**src/rtl/clock_divider_multi_pkg.sv**
```systemverilog
// Shared helpers for the multi-channel clock divider.
// Latency: n/a (package only).
// Backpressure: n/a.
package clock_divider_multi_pkg;

    // Effective divisor: a programmed 0 behaves exactly like 1.
    // Operates on 32-bit values; divider widths up to 32 bits are supported.
    function automatic logic [31:0] eff_div(input logic [31:0] d);
        return (d == 32'd0) ? 32'd1 : d;
    endfunction

endpackage

```
**src/rtl/clock_divider_channel.sv**
```systemverilog
// One divider channel: counter, active/pending divisor, 50% toggle clock and tick strobe.
// Latency: outputs registered; tick/clk_out update on the E-th enabled edge of each period.
// Backpressure: none; en freezes the phase, divisor changes wait for a period boundary.
//
// Ports: clk_in/rst_n clock and async active-low reset; en count enable;
//        div_load/div_i divisor capture; sync_clear phase restart;
//        clk_out divided clock; tick one-cycle boundary strobe.
module clock_divider_channel
    import clock_divider_multi_pkg::*;
#(
    parameter int WIDTH       = 16,
    parameter int DEFAULT_DIV = 1
) (
    input  logic             clk_in,
    input  logic             rst_n,
    input  logic             en,
    input  logic             div_load,
    input  logic [WIDTH-1:0] div_i,
    input  logic             sync_clear,
    output logic             clk_out,
    output logic             tick
);

    logic [WIDTH-1:0] r_cnt;
    logic [WIDTH-1:0] r_div;
    logic [WIDTH-1:0] r_pend;
    logic             r_pend_vld;
    logic             r_clk;
    logic             r_tick;

    logic [WIDTH-1:0] w_eff;
    logic [WIDTH-1:0] w_next_div;
    logic             w_last;

    always_comb begin
        w_eff      = WIDTH'(eff_div(32'(r_div)));
        // >= rather than == so a divisor shrunk while the channel is frozen
        // mid-period ends that period on the next enabled edge instead of wrapping.
        w_last     = (r_cnt >= (w_eff - WIDTH'(1)));
        // Divisor taken at a boundary: a load on that very edge beats the pending value.
        w_next_div = div_load ? div_i : (r_pend_vld ? r_pend : r_div);
    end

    always_ff @(posedge clk_in or negedge rst_n) begin
        if (!rst_n) begin
            r_cnt      <= '0;
            r_div      <= WIDTH'(DEFAULT_DIV);
            r_pend     <= '0;
            r_pend_vld <= 1'b0;
            r_clk      <= 1'b0;
            r_tick     <= 1'b0;
        end else if (sync_clear) begin
            r_cnt      <= '0;
            r_clk      <= 1'b0;
            r_tick     <= 1'b0;
            r_div      <= w_next_div;
            r_pend_vld <= 1'b0;
        end else if (!en) begin
            r_tick <= 1'b0;
            // Frozen channel: capture now, apply on the following edge.
            if (div_load) begin
                r_pend     <= div_i;
                r_pend_vld <= 1'b1;
            end else if (r_pend_vld) begin
                r_div      <= r_pend;
                r_pend_vld <= 1'b0;
            end
        end else if (w_last) begin
            r_cnt      <= '0;
            r_tick     <= 1'b1;
            r_clk      <= ~r_clk;
            r_div      <= w_next_div;
            r_pend_vld <= 1'b0;
        end else begin
            r_cnt  <= r_cnt + WIDTH'(1);
            r_tick <= 1'b0;
            if (div_load) begin
                r_pend     <= div_i;
                r_pend_vld <= 1'b1;
            end
        end
    end

    assign clk_out = r_clk;
    assign tick    = r_tick;

endmodule

```
**src/rtl/clock_divider_multi.sv**
```systemverilog
// NUM_CH independent runtime-programmable clock dividers sharing one system clock.
// Latency: outputs registered, no input-to-output combinational path.
// Backpressure: none; per-channel en freezes phase, sync_clear restarts all channels together.
//
// Ports: clk_in, rst_n (async active-low); en/div_load per channel; div_i packed
//        divisors (channel c at [c*WIDTH +: WIDTH]); sync_clear; clk_out/tick per channel.
module clock_divider_multi
    import clock_divider_multi_pkg::*;
#(
    parameter int NUM_CH      = 4,
    parameter int WIDTH       = 16,
    parameter int DEFAULT_DIV = 1
) (
    input  logic                    clk_in,
    input  logic                    rst_n,
    input  logic [NUM_CH-1:0]       en,
    input  logic [NUM_CH*WIDTH-1:0] div_i,
    input  logic [NUM_CH-1:0]       div_load,
    input  logic                    sync_clear,
    output logic [NUM_CH-1:0]       clk_out,
    output logic [NUM_CH-1:0]       tick
);

    for (genvar c = 0; c < NUM_CH; c++) begin : g_ch
        clock_divider_channel #(
            .WIDTH       (WIDTH),
            .DEFAULT_DIV (DEFAULT_DIV)
        ) u_ch (
            .clk_in     (clk_in),
            .rst_n      (rst_n),
            .en         (en[c]),
            .div_load   (div_load[c]),
            .div_i      (div_i[c*WIDTH +: WIDTH]),
            .sync_clear (sync_clear),
            .clk_out    (clk_out[c]),
            .tick       (tick[c])
        );
    end

endmodule

```
**config.mk**
```make
export PLATFORM = asap7
export DESIGN_NAME = clock_divider_multi
export DESIGN_NICKNAME = d
export VERILOG_FILES = /design/src/rtl/clock_divider_multi_pkg.sv /design/src/rtl/clock_divider_channel.sv /design/src/rtl/clock_divider_multi.sv
export SDC_FILE = /design/constraint.sdc
export NUM_CORES = 1
export LEC_CHECK = 0
export BUFFER_PORTS_ARGS = -buffer_cell BUFx2_ASAP7_75t_R
export CAP_MARGIN = 20
export CORE_UTILIZATION = 28
export CORNER = TC
export CTS_BUF_LIST = BUFx4_ASAP7_75t_R BUFx8_ASAP7_75t_R
export DETAILED_ROUTE_END_ITERATION = 12
export PLACE_DENSITY = 0.55
export SYNTH_ARGS = -nofsm -noshare
export SYNTH_HDL_FRONTEND = slang
export SYNTH_SLANG_ARGS = --single-unit
```
**constraint.sdc**
```tcl
# times in ps, capacitances in fF
create_clock -name clk_in -period 441 [get_ports clk_in]
set_clock_uncertainty 10 [all_clocks]
set_input_delay 22.05 -clock clk_in [delete_from_list [all_inputs] [get_ports clk_in]]
set_output_delay 22.05 -clock clk_in [all_outputs]
set_load 10 [all_outputs]
```
==> results of run 1 <==
## final cells by class
cell class	count	area share, %
flip-flops and latches	204	26.8
clock buffers	48	2.78
repair buffers	635	19.5
inverters	216	3.30
clock inverters	4	0.0858
well taps	256	2.58
tie cells	204	3.09
multi-input cells	1074	41.9
## logic make-up (layout without fill, tap and decap cells)
| family | count (synthesis) | after routing | synth area share (%) |
|---|---|---|---|
| xor+xnor | 56 | 56 | 4.20 |
| buf+inv | 325 | 903 | 8.97 |
| other cells | 1 | 204 | 0.0204 |
| flops | 204 | 204 | 36.0 |
| fa+ha+maj | 8 | 8 | 0.489 |
| simple gates | 501 | 504 | 22.6 |
| compound gates | 506 | 506 | 27.7 |
## per-stage QoR
stage	hold WS (ps)	std cells	setup slack, ps
finish	6.92	2641	-24.4
global route	0.589	2641	-38.3
CTS	0.0196	2606	-24.2
detailed placement	25.1	2250	-33.5
global placement	25.0	2250	-27.7
floorplan	-14.6	1804	-29.7
## routing by layer
metal	GRT usage, %	vias up
M4	1.39	92
M3	14.1	704
M5	1.19	0
M2	16.0	9864
M7	0	-
M1	-	6946
M6	0	0
## worst paths after layout
path / endpoint / depth (start not counted)
setup reg to reg: g_ch[0].u_ch.r_div[13] / 13
hold reg to reg: g_ch[1].u_ch.r_pend[13] / 1
min in group asynchronous: g_ch[2].u_ch.r_cnt[14] / 6
setup / recovery: g_ch[0].u_ch.r_div[13] / 13
max in group asynchronous: g_ch[3].u_ch.r_div[0] / 6
hold / removal: g_ch[2].u_ch.tick / 5
## flip-flops by register name (all words and copies together) (netlist names)
name,count
g_ch.u_ch.r_div,64
g_ch.u_ch.r_cnt,64
g_ch.u_ch.clk_out,4
g_ch.u_ch.tick,4
g_ch.u_ch.r_pend,64
g_ch.u_ch.r_pend_vld,4
## layout by cell type (no fill, tap or decap), types with 70 or more instances in the layout
cell,netlist,routed
TIEHIx1_ASAP7_75t_R,1,204
OR3x1_ASAP7_75t_R,115,115
AND3x1_ASAP7_75t_R,76,70
AO21x1_ASAP7_75t_R,115,114
DFFASRHQNx1_ASAP7_75t_R,204,204
INVx1_ASAP7_75t_R,216,213
BUFx2_ASAP7_75t_R,67,343
BUFx3_ASAP7_75t_R,23,210
OA21x2_ASAP7_75t_R,84,84
NAND2x1_ASAP7_75t_R,70,70
## power by group
group          internal, mW  leakage (nW)  switching, mW
registers             0.490          33.9         0.0452
clock network         0.349          11.1          0.216
logic                 0.336           191          0.303
## critical path, cell delays in order (launching register included)
cell and delay (ps):
DFFASRHQNx1_ASAP7_75t_R 62, AND4x2_ASAP7_75t_R 54, BUFx6f_ASAP7_75t_R 25, AND4x1_ASAP7_75t_R 33, OAI22x1_ASAP7_75t_R 14, AOI221x1_ASAP7_75t_R 20, MAJx2_ASAP7_75t_R 31, AO211x2_ASAP7_75t_R 29
AND5x1_ASAP7_75t_R 41, OR5x1_ASAP7_75t_R 32, BUFx6f_ASAP7_75t_R 26, NAND2x2_ASAP7_75t_R 14, BUFx6f_ASAP7_75t_R 31, AOI22x1_ASAP7_75t_R 16
## timing repair
action                     CTS  global route
hold buffers               262             1
hold endpoints to repair   291             1
setup buffers               26            26
setup endpoints to repair  190           197
pin swaps                   41            71
cloned                      17             9
## synthesized netlist by cell type (all sizes together) (3+ instances only)
cell type | number | share of area, %
NOR2 | 42 | 1.8
AND4 | 37 | 1.8
OAI21 | 42 | 2.3
INV | 216 | 4.4
BUF | 109 | 4.6
NOR3 | 4 | 0.36
OAI22 | 6 | 0.41
OA22 | 4 | 0.27
DFFASRHQN | 204 | 36
OA31 | 4 | 0.41
XOR2 | 10 | 0.75
AND3 | 80 | 3.4
AO221 | 13 | 0.88
AOI21 | 64 | 3.5
AOI211 | 27 | 2.2
MAJ | 8 | 0.49
AO22 | 6 | 0.37
OR5 | 5 | 0.27
AND2 | 62 | 2.5
AO32 | 11 | 0.60
AO31 | 3 | 0.33
OA21 | 84 | 4.0
OR2 | 28 | 1.1
AO211 | 3 | 0.33
AND5 | 12 | 1.1
XNOR2 | 46 | 3.5
NAND2 | 74 | 3.1
OA211 | 68 | 3.7
AOI22 | 52 | 3.5
OR3 | 115 | 4.7
NAND3 | 13 | 1.0
OR4 | 29 | 1.4
AO21 | 117 | 4.8
==> results.sh, run 1 <==
export IMPL_detailroute_wirelength_m3_um=2560
export IMPL_die_y_um=29.7
export IMPL_routed_wl_um=5140
export IMPL_worst_setup_path_end_kind="flop"
export IMPL_post_synth_num_cell_types=50
export IMPL_fp_dieArea_um2=881
export IMPL_synthCells=1601
export IMPL_timing_critical_path_required_ps=498
export IMPL_vdd_ir_drop_worst_uv=2310
export IMPL_route_detailed_wl_per_inst_um=1.94
export IMPL_tritoncts_num_buffers=28
export IMPL_seqCellArea_um2=77.3
export IMPL_place_gp_congestion=0.560
export IMPL_final_cell_area_um2=289
export IMPL_finish_utilization_pct=37.9
export IMPL_min_period_over_period_pct=106
export IMPL_drive_above_1_share_pct=44.3
export IMPL_syn2layout_area_growth_pct=34.6
export IMPL_dr_pass1_iters=4
export IMPL_power_per_cell_area_nw_per_um2=6020
export IMPL_num_antenna_cells=0
export IMPL_fin_setup_tns_ps=-2457
export IMPL_tritoncts="built"
export IMPL_multiInputGateArea_um2=121
export IMPL_syn_area_um2=215
export IMPL_clk_root_buf="BUFx8_ASAP7_75t_R"
export IMPL_yosysWarnings=1
export IMPL_core_rowCount=102
export IMPL_worst_slew_pin_slew_ps=179
export IMPL_max_freq_mhz=2150
export IMPL_violations="negative setup slack"
export IMPL_clock_sink_count=204
export IMPL_final_min_clock_period_ps=465
export IMPL_grt_pass1_wl_um=8080
export IMPL_maxUsedRoutingLayer="M5"
export IMPL_worst_setup_sp_type="flop"
export IMPL_globalRouteOverflowTotal=0
export IMPL_detailed_placement_hpwl_um=3500
export IMPL_hp_start="en[2]"
export IMPL_critPathKind="flop to flop"
export IMPL_routed_via_count=17600
export IMPL_n_fill_cell=3642
export IMPL_critical_path_peak_fanout=7
export IMPL_syn_avg_cell_area_um2=0.134
export IMPL_vias_per_cell=6.67
export IMPL_hold_viol_final=0
export IMPL_worst_setup_sp="g_ch[0].u_ch.r_div[3]"
export IMPL_report_final_slew_viol_count=0
export IMPL_htree_levels=1
export IMPL_placeableCoreArea_um2=761
export IMPL_fin_nets=2438
export IMPL_rsz0062_at_grt="true"
export IMPL_number_of_global_route_vias_before_repair=16500
export IMPL_placement_io_buffers=82
export IMPL_fraction_of_the_yosys_area_taken_by_sequential_cells_pct=36.0
export IMPL_power_static_leakage_nw=236
export IMPL_setup_violations=180
export IMPL_first_iter_violations=391
export IMPL_antenna_violating_nets_post_route=0
export IMPL_m2_routed_length_um=2110
export IMPL_grt_start_max_net_pins=65
export IMPL_number_of_ports_placed_on_the_die_boundary=83
export IMPL_status="finished with violations"
export IMPL_maxSlewHeadroom_pct=44.2
export IMPL_r2r_start="g_ch[0].u_ch.r_div[3]"
export IMPL_hp_class="primary input to flop"
export IMPL_postSynth_asyncResetShare_pct=100
export IMPL_worstPathArrival_ps=522
export IMPL_global_route_usage_total_pct=6.74
export IMPL_clock_latency_ps=86
export IMPL_drc_violations=0
export IMPL_start_util_pct=28.2
export IMPL_placed_area_um2=249
export IMPL_power_mw=1.74
export IMPL_synth_top_flop_cell="DFFASRHQNx1_ASAP7_75t_R"
export IMPL_timing_final_ws_setup_ps=-24.4
export IMPL_postSynthRegisterBits=204
export IMPL_wl_m4_um=348
export IMPL_cts_buffer_depth=3
export IMPL_reg2reg_setup_slack_ps=-24
export IMPL_clkTransAtPathRegs_ps=16
export IMPL_drv_max_cap_violation_count=0
export IMPL_die_width_um=29.7
Note: power is estimated with default switching activity, not from simulation.
==> run 2: changes to the inputs <==
Settings changed: SYNTH_HIERARCHICAL set to 1, SYNTH_MINIMUM_KEEP_SIZE set to 0.
==> run 2 against run 1 <==
Largest power group unchanged; the run still ends with negative setup slack unresolved; first-iteration DRC count increased by 8.2%; final cell count grew 3.0%; utilization shrank 0.95 points; clock power decreased by 4.4%; largest cell class unchanged; total power shrank 3.3%; highest routed layer unchanged; final area grew 3.1%; flip-flop and latch count unchanged.
==> results.sh, run 2 <==
export IMPL_status="finished with violations"
export IMPL_violations="negative setup slack"
export IMPL_first_iter_violations=423
export IMPL_clockPowerShare_pct=32.1
export IMPL_worst_setup_sp_type="flop"
export IMPL_hold_path_endpoint="g_ch[0].u_ch/clk_out"
export IMPL_antenna_violating_nets_post_route=0
export IMPL_maxSlewHeadroom_pct=41.2
export IMPL_max_freq_mhz=2210
export IMPL_detailed_placement_hpwl_um=4060
export IMPL_clock_latency_ps=89
export IMPL_postSynthRegisterBits=204
export IMPL_share_comb_of_total_power_pct=38.2
export IMPL_syn2layout_area_growth_pct=31.1
export IMPL_clkTransAtPathRegs_ps=15
export IMPL_power_per_cell_area_nw_per_um2=5650
export IMPL_routed_wl_um=5880
export IMPL_worst_setup_sp="g_ch[3].u_ch/r_div[7]"
export IMPL_setup_violations=42
export IMPL_die_y_um=30.5
export IMPL_die_width_um=30.5
export IMPL_synthCells=1687
export IMPL_hp_class="primary input to flop"
export IMPL_worstPathArrival_ps=512
export IMPL_postSynth_asyncResetShare_pct=100
export IMPL_detailedPlace_worstSlack_ps=-19.9
export IMPL_min_period_over_period_pct=103
export IMPL_r2r_cells=13
export IMPL_whs_path_depth=4
export IMPL_num_antenna_cells=0
export IMPL_final_min_clock_period_ps=453
export IMPL_dr_pass1_iters=4
export IMPL_critical_path_peak_fanout=8
export IMPL_timing_critical_path_required_ps=500
export IMPL_layout_commonest_cell="BUFx2_ASAP7_75t_R"
export IMPL_synth_top_flop_cell="DFFASRHQNx1_ASAP7_75t_R"
export IMPL_hold_viol_final=0
export IMPL_detailroute_wirelength_m3_um=3130
export IMPL_report_final_slew_viol_count=0
export IMPL_worst_setup_path_end_kind="flop"
export IMPL_vias_per_cell=7.02
export IMPL_vdd_ir_drop_worst_uv=2040
export IMPL_placement_io_buffers=82
export IMPL_pwr_share_seq_pct=29.7
export IMPL_clock_sink_count=204
export IMPL_power_mw=1.68
export IMPL_gr_usage_m4_pct=1.06
export IMPL_global_route_usage_total_pct=7.38
export IMPL_tritoncts="built"
export IMPL_power_static_leakage_nw=242
export IMPL_placeableCoreArea_um2=805
export IMPL_groute_layer_m2_usage_pct=16.3
export IMPL_wl_m4_um=412
export IMPL_post_synth_top_area_fraction_pct=34.0
export IMPL_grt_m3_usage_pct=16.6
export IMPL_syn_area_um2=227
export IMPL_fin_nets=2513
export IMPL_top_post_synthesis_cells_by_area="DFFASRHQNx1_ASAP7_75t_R 34%, AO21x1_ASAP7_75t_R 6.0%, AO211x2_ASAP7_75t_R 6.0%"
export IMPL_n_fill_cell=3814
export IMPL_drv_max_cap_violation_count=0
export IMPL_drive_above_1_share_pct=44.4
export IMPL_route_detailed_wl_per_inst_um=2.16
export IMPL_number_of_global_route_vias_before_repair=18000
export IMPL_grt_most_used_layer="M3"
export IMPL_internal_power_mw=1.12
export IMPL_clk_root_buf="BUFx8_ASAP7_75t_R"
export IMPL_critPathKind="flop to flop"
export IMPL_post_synth_num_cell_types=46
export IMPL_fp_dieArea_um2=929
export IMPL_drc_violations=0
export IMPL_globalRouteOverflowTotal=0
export IMPL_fraction_of_the_yosys_area_taken_by_sequential_cells_pct=34.0
export IMPL_place_gp_congestion=0.559
export IMPL_timing_final_ws_setup_ps=-11.7
export IMPL_syn_avg_cell_area_um2=0.135
export IMPL_reg2reg_setup_slack_ps=-12
export IMPL_synth_cells_most_frequent="209 x INVx1_ASAP7_75t_R, 204 x DFFASRHQNx1_ASAP7_75t_R, 155 x AO21x1_ASAP7_75t_R, 117 x OR3x1_ASAP7_75t_R, 86 x NAND2x1_ASAP7_75t_R"
export IMPL_start_util_pct=28.2
export IMPL_power_switching_share_pct=33.7
export IMPL_grt_start_max_net_pins=96
export IMPL_mostFrequentLayoutCells="333 x BUFx2_ASAP7_75t_R, 239 x BUFx3_ASAP7_75t_R, 207 x INVx1_ASAP7_75t_R"
export IMPL_routed_via_count=19100
export IMPL_power_switching_uw=566
export IMPL_hold_worst_slack_ps=4.57
export IMPL_tritoncts_num_buffers=29
export IMPL_htree_levels=1
export IMPL_r2r_start="g_ch[3].u_ch/r_div[7]"
export IMPL_timing_rr_end="g_ch[3].u_ch/r_pend[7]"
export IMPL_number_of_ports_placed_on_the_die_boundary=83
export IMPL_core_rowCount=105
export IMPL_rsz0062_at_grt="true"
export IMPL_yosysWarnings=36
export IMPL_worst_slew_pin_slew_ps=188
export IMPL_yosysTopAreaCell="DFFASRHQNx1_ASAP7_75t_R"
export IMPL_post_synth_top_count_cell="INVx1_ASAP7_75t_R"
export IMPL_hp_start="sync_clear"
export IMPL_largest_registers="g_ch.u_ch/r_cnt (64), g_ch.u_ch/r_div (64), g_ch.u_ch/r_pend (64)"
export IMPL_grt_pass1_wl_um=9120
export IMPL_cts_buffer_depth=3
export IMPL_m2_routed_length_um=2190
## run 2: changes by cell type after synthesis, sizes merged, moves of 34 or more
cell   before  now
AO211       3   58
AO21      117  164
AOI22      52    6
AO32       11   49
NOR2       42   79
AOI21      64   30
## run 2: power groups by stage
stage / Sequential, mW / Clock (mW) / Combinational (mW)
after detailed placement: 0.508 / 0 / 0.566
after global placement: 0.507 / 0 / 0.561
after floorplan: 0.524 / 0 / 0.406
after CTS: 0.499 / 0.549 / 0.629
final: 0.499 / 0.540 / 0.642
after global routing: 0.502 / 0.570 / 0.671
## run 2: through the flow
step                util [%]  std cells  area, µm²  setup TNS [ps]
finish                  37.0       2721        298            -248
global route            37.0       2721        298           -1216
CTS                     36.5       2699        294            -158
detailed placement      32.6       2353        262           -1094
global placement        32.6       2353        262            -829
floorplan                  -       1887        237            -491
## run 2: what timing repair did
item,4_1_cts,5_1_grt
setup buffers,37,16
setup endpoints to repair,133,171
endpoints found under the hold margin,236,0
pin swaps,72,80
gates cloned,6,7
hold buffers,253,0
## run 2: cell families (layout without fill, tap and decap cells)
group / count (synthesis) / after routing / synth area share (%)
buffers and inverters: 326 / 894 / 8.54
XOR/XNOR: 45 / 45 / 3.20
AO/OA/AOI/OAI: 543 / 544 / 30.6
other: 4 / 204 / 0.0770
flip-flops: 204 / 204 / 34.0
AND/OR/NAND/NOR: 565 / 567 / 23.5
## run 2: worst max-delay path by stage
stage	cells past startpoint	slack, ps	to
after floorplan	12	-17	g_ch[3].u_ch/r_pend[1]
after global placement	11	-16	g_ch[3].u_ch/r_div[14]
after detailed placement	11	-20	g_ch[3].u_ch/r_div[14]
after CTS	13	-9	g_ch[3].u_ch/r_pend[7]
after global routing	13	-22	g_ch[3].u_ch/r_pend[2]
final	13	-12	g_ch[3].u_ch/r_pend[7]
## run 2: area by class of cell
type / count / area, µm² / share of cell area, %
Tap cell: 263 / 7.67 / 2.57
Inverter: 209 / 9.17 / 3.08
Timing Repair Buffer: 634 / 54.4 / 18.3
Tie cell: 204 / 8.92 / 3.00
Multi-Input combinational cell: 1156 / 133 / 44.5
Clock inverter: 5 / 0.321 / 0.108
Clock buffer: 46 / 7.46 / 2.51
Sequential cell: 204 / 77.3 / 26.0
## run 2: critical path, cell delays in order (launching register included)
cell and delay (ps):
DFFASRHQNx1_ASAP7_75t_R 60, AND4x2_ASAP7_75t_R 44, BUFx6f_ASAP7_75t_R 22, OA211x2_ASAP7_75t_R 30, AND3x1_ASAP7_75t_R 30, XNOR2x2_ASAP7_75t_R 37, AOI211x1_ASAP7_75t_R 24, AND4x1_ASAP7_75t_R 38
AOI221x1_ASAP7_75t_R 19, BUFx6f_ASAP7_75t_R 27, BUFx12f_ASAP7_75t_R 22, OAI21x1_ASAP7_75t_R 19, BUFx6f_ASAP7_75t_R 27, AO21x2_ASAP7_75t_R 21
## run 2: per-layer routing
| metal | up-vias | part of all wire, % |
|---|---|---|
| M7 | - | 0 |
| M6 | 0 | 0 |
| M5 | 0 | 2.6 |
| M4 | 136 | 7.0 |
| M3 | 894 | 53 |
| M2 | 10700 | 37 |
| M1 | 7360 | - |
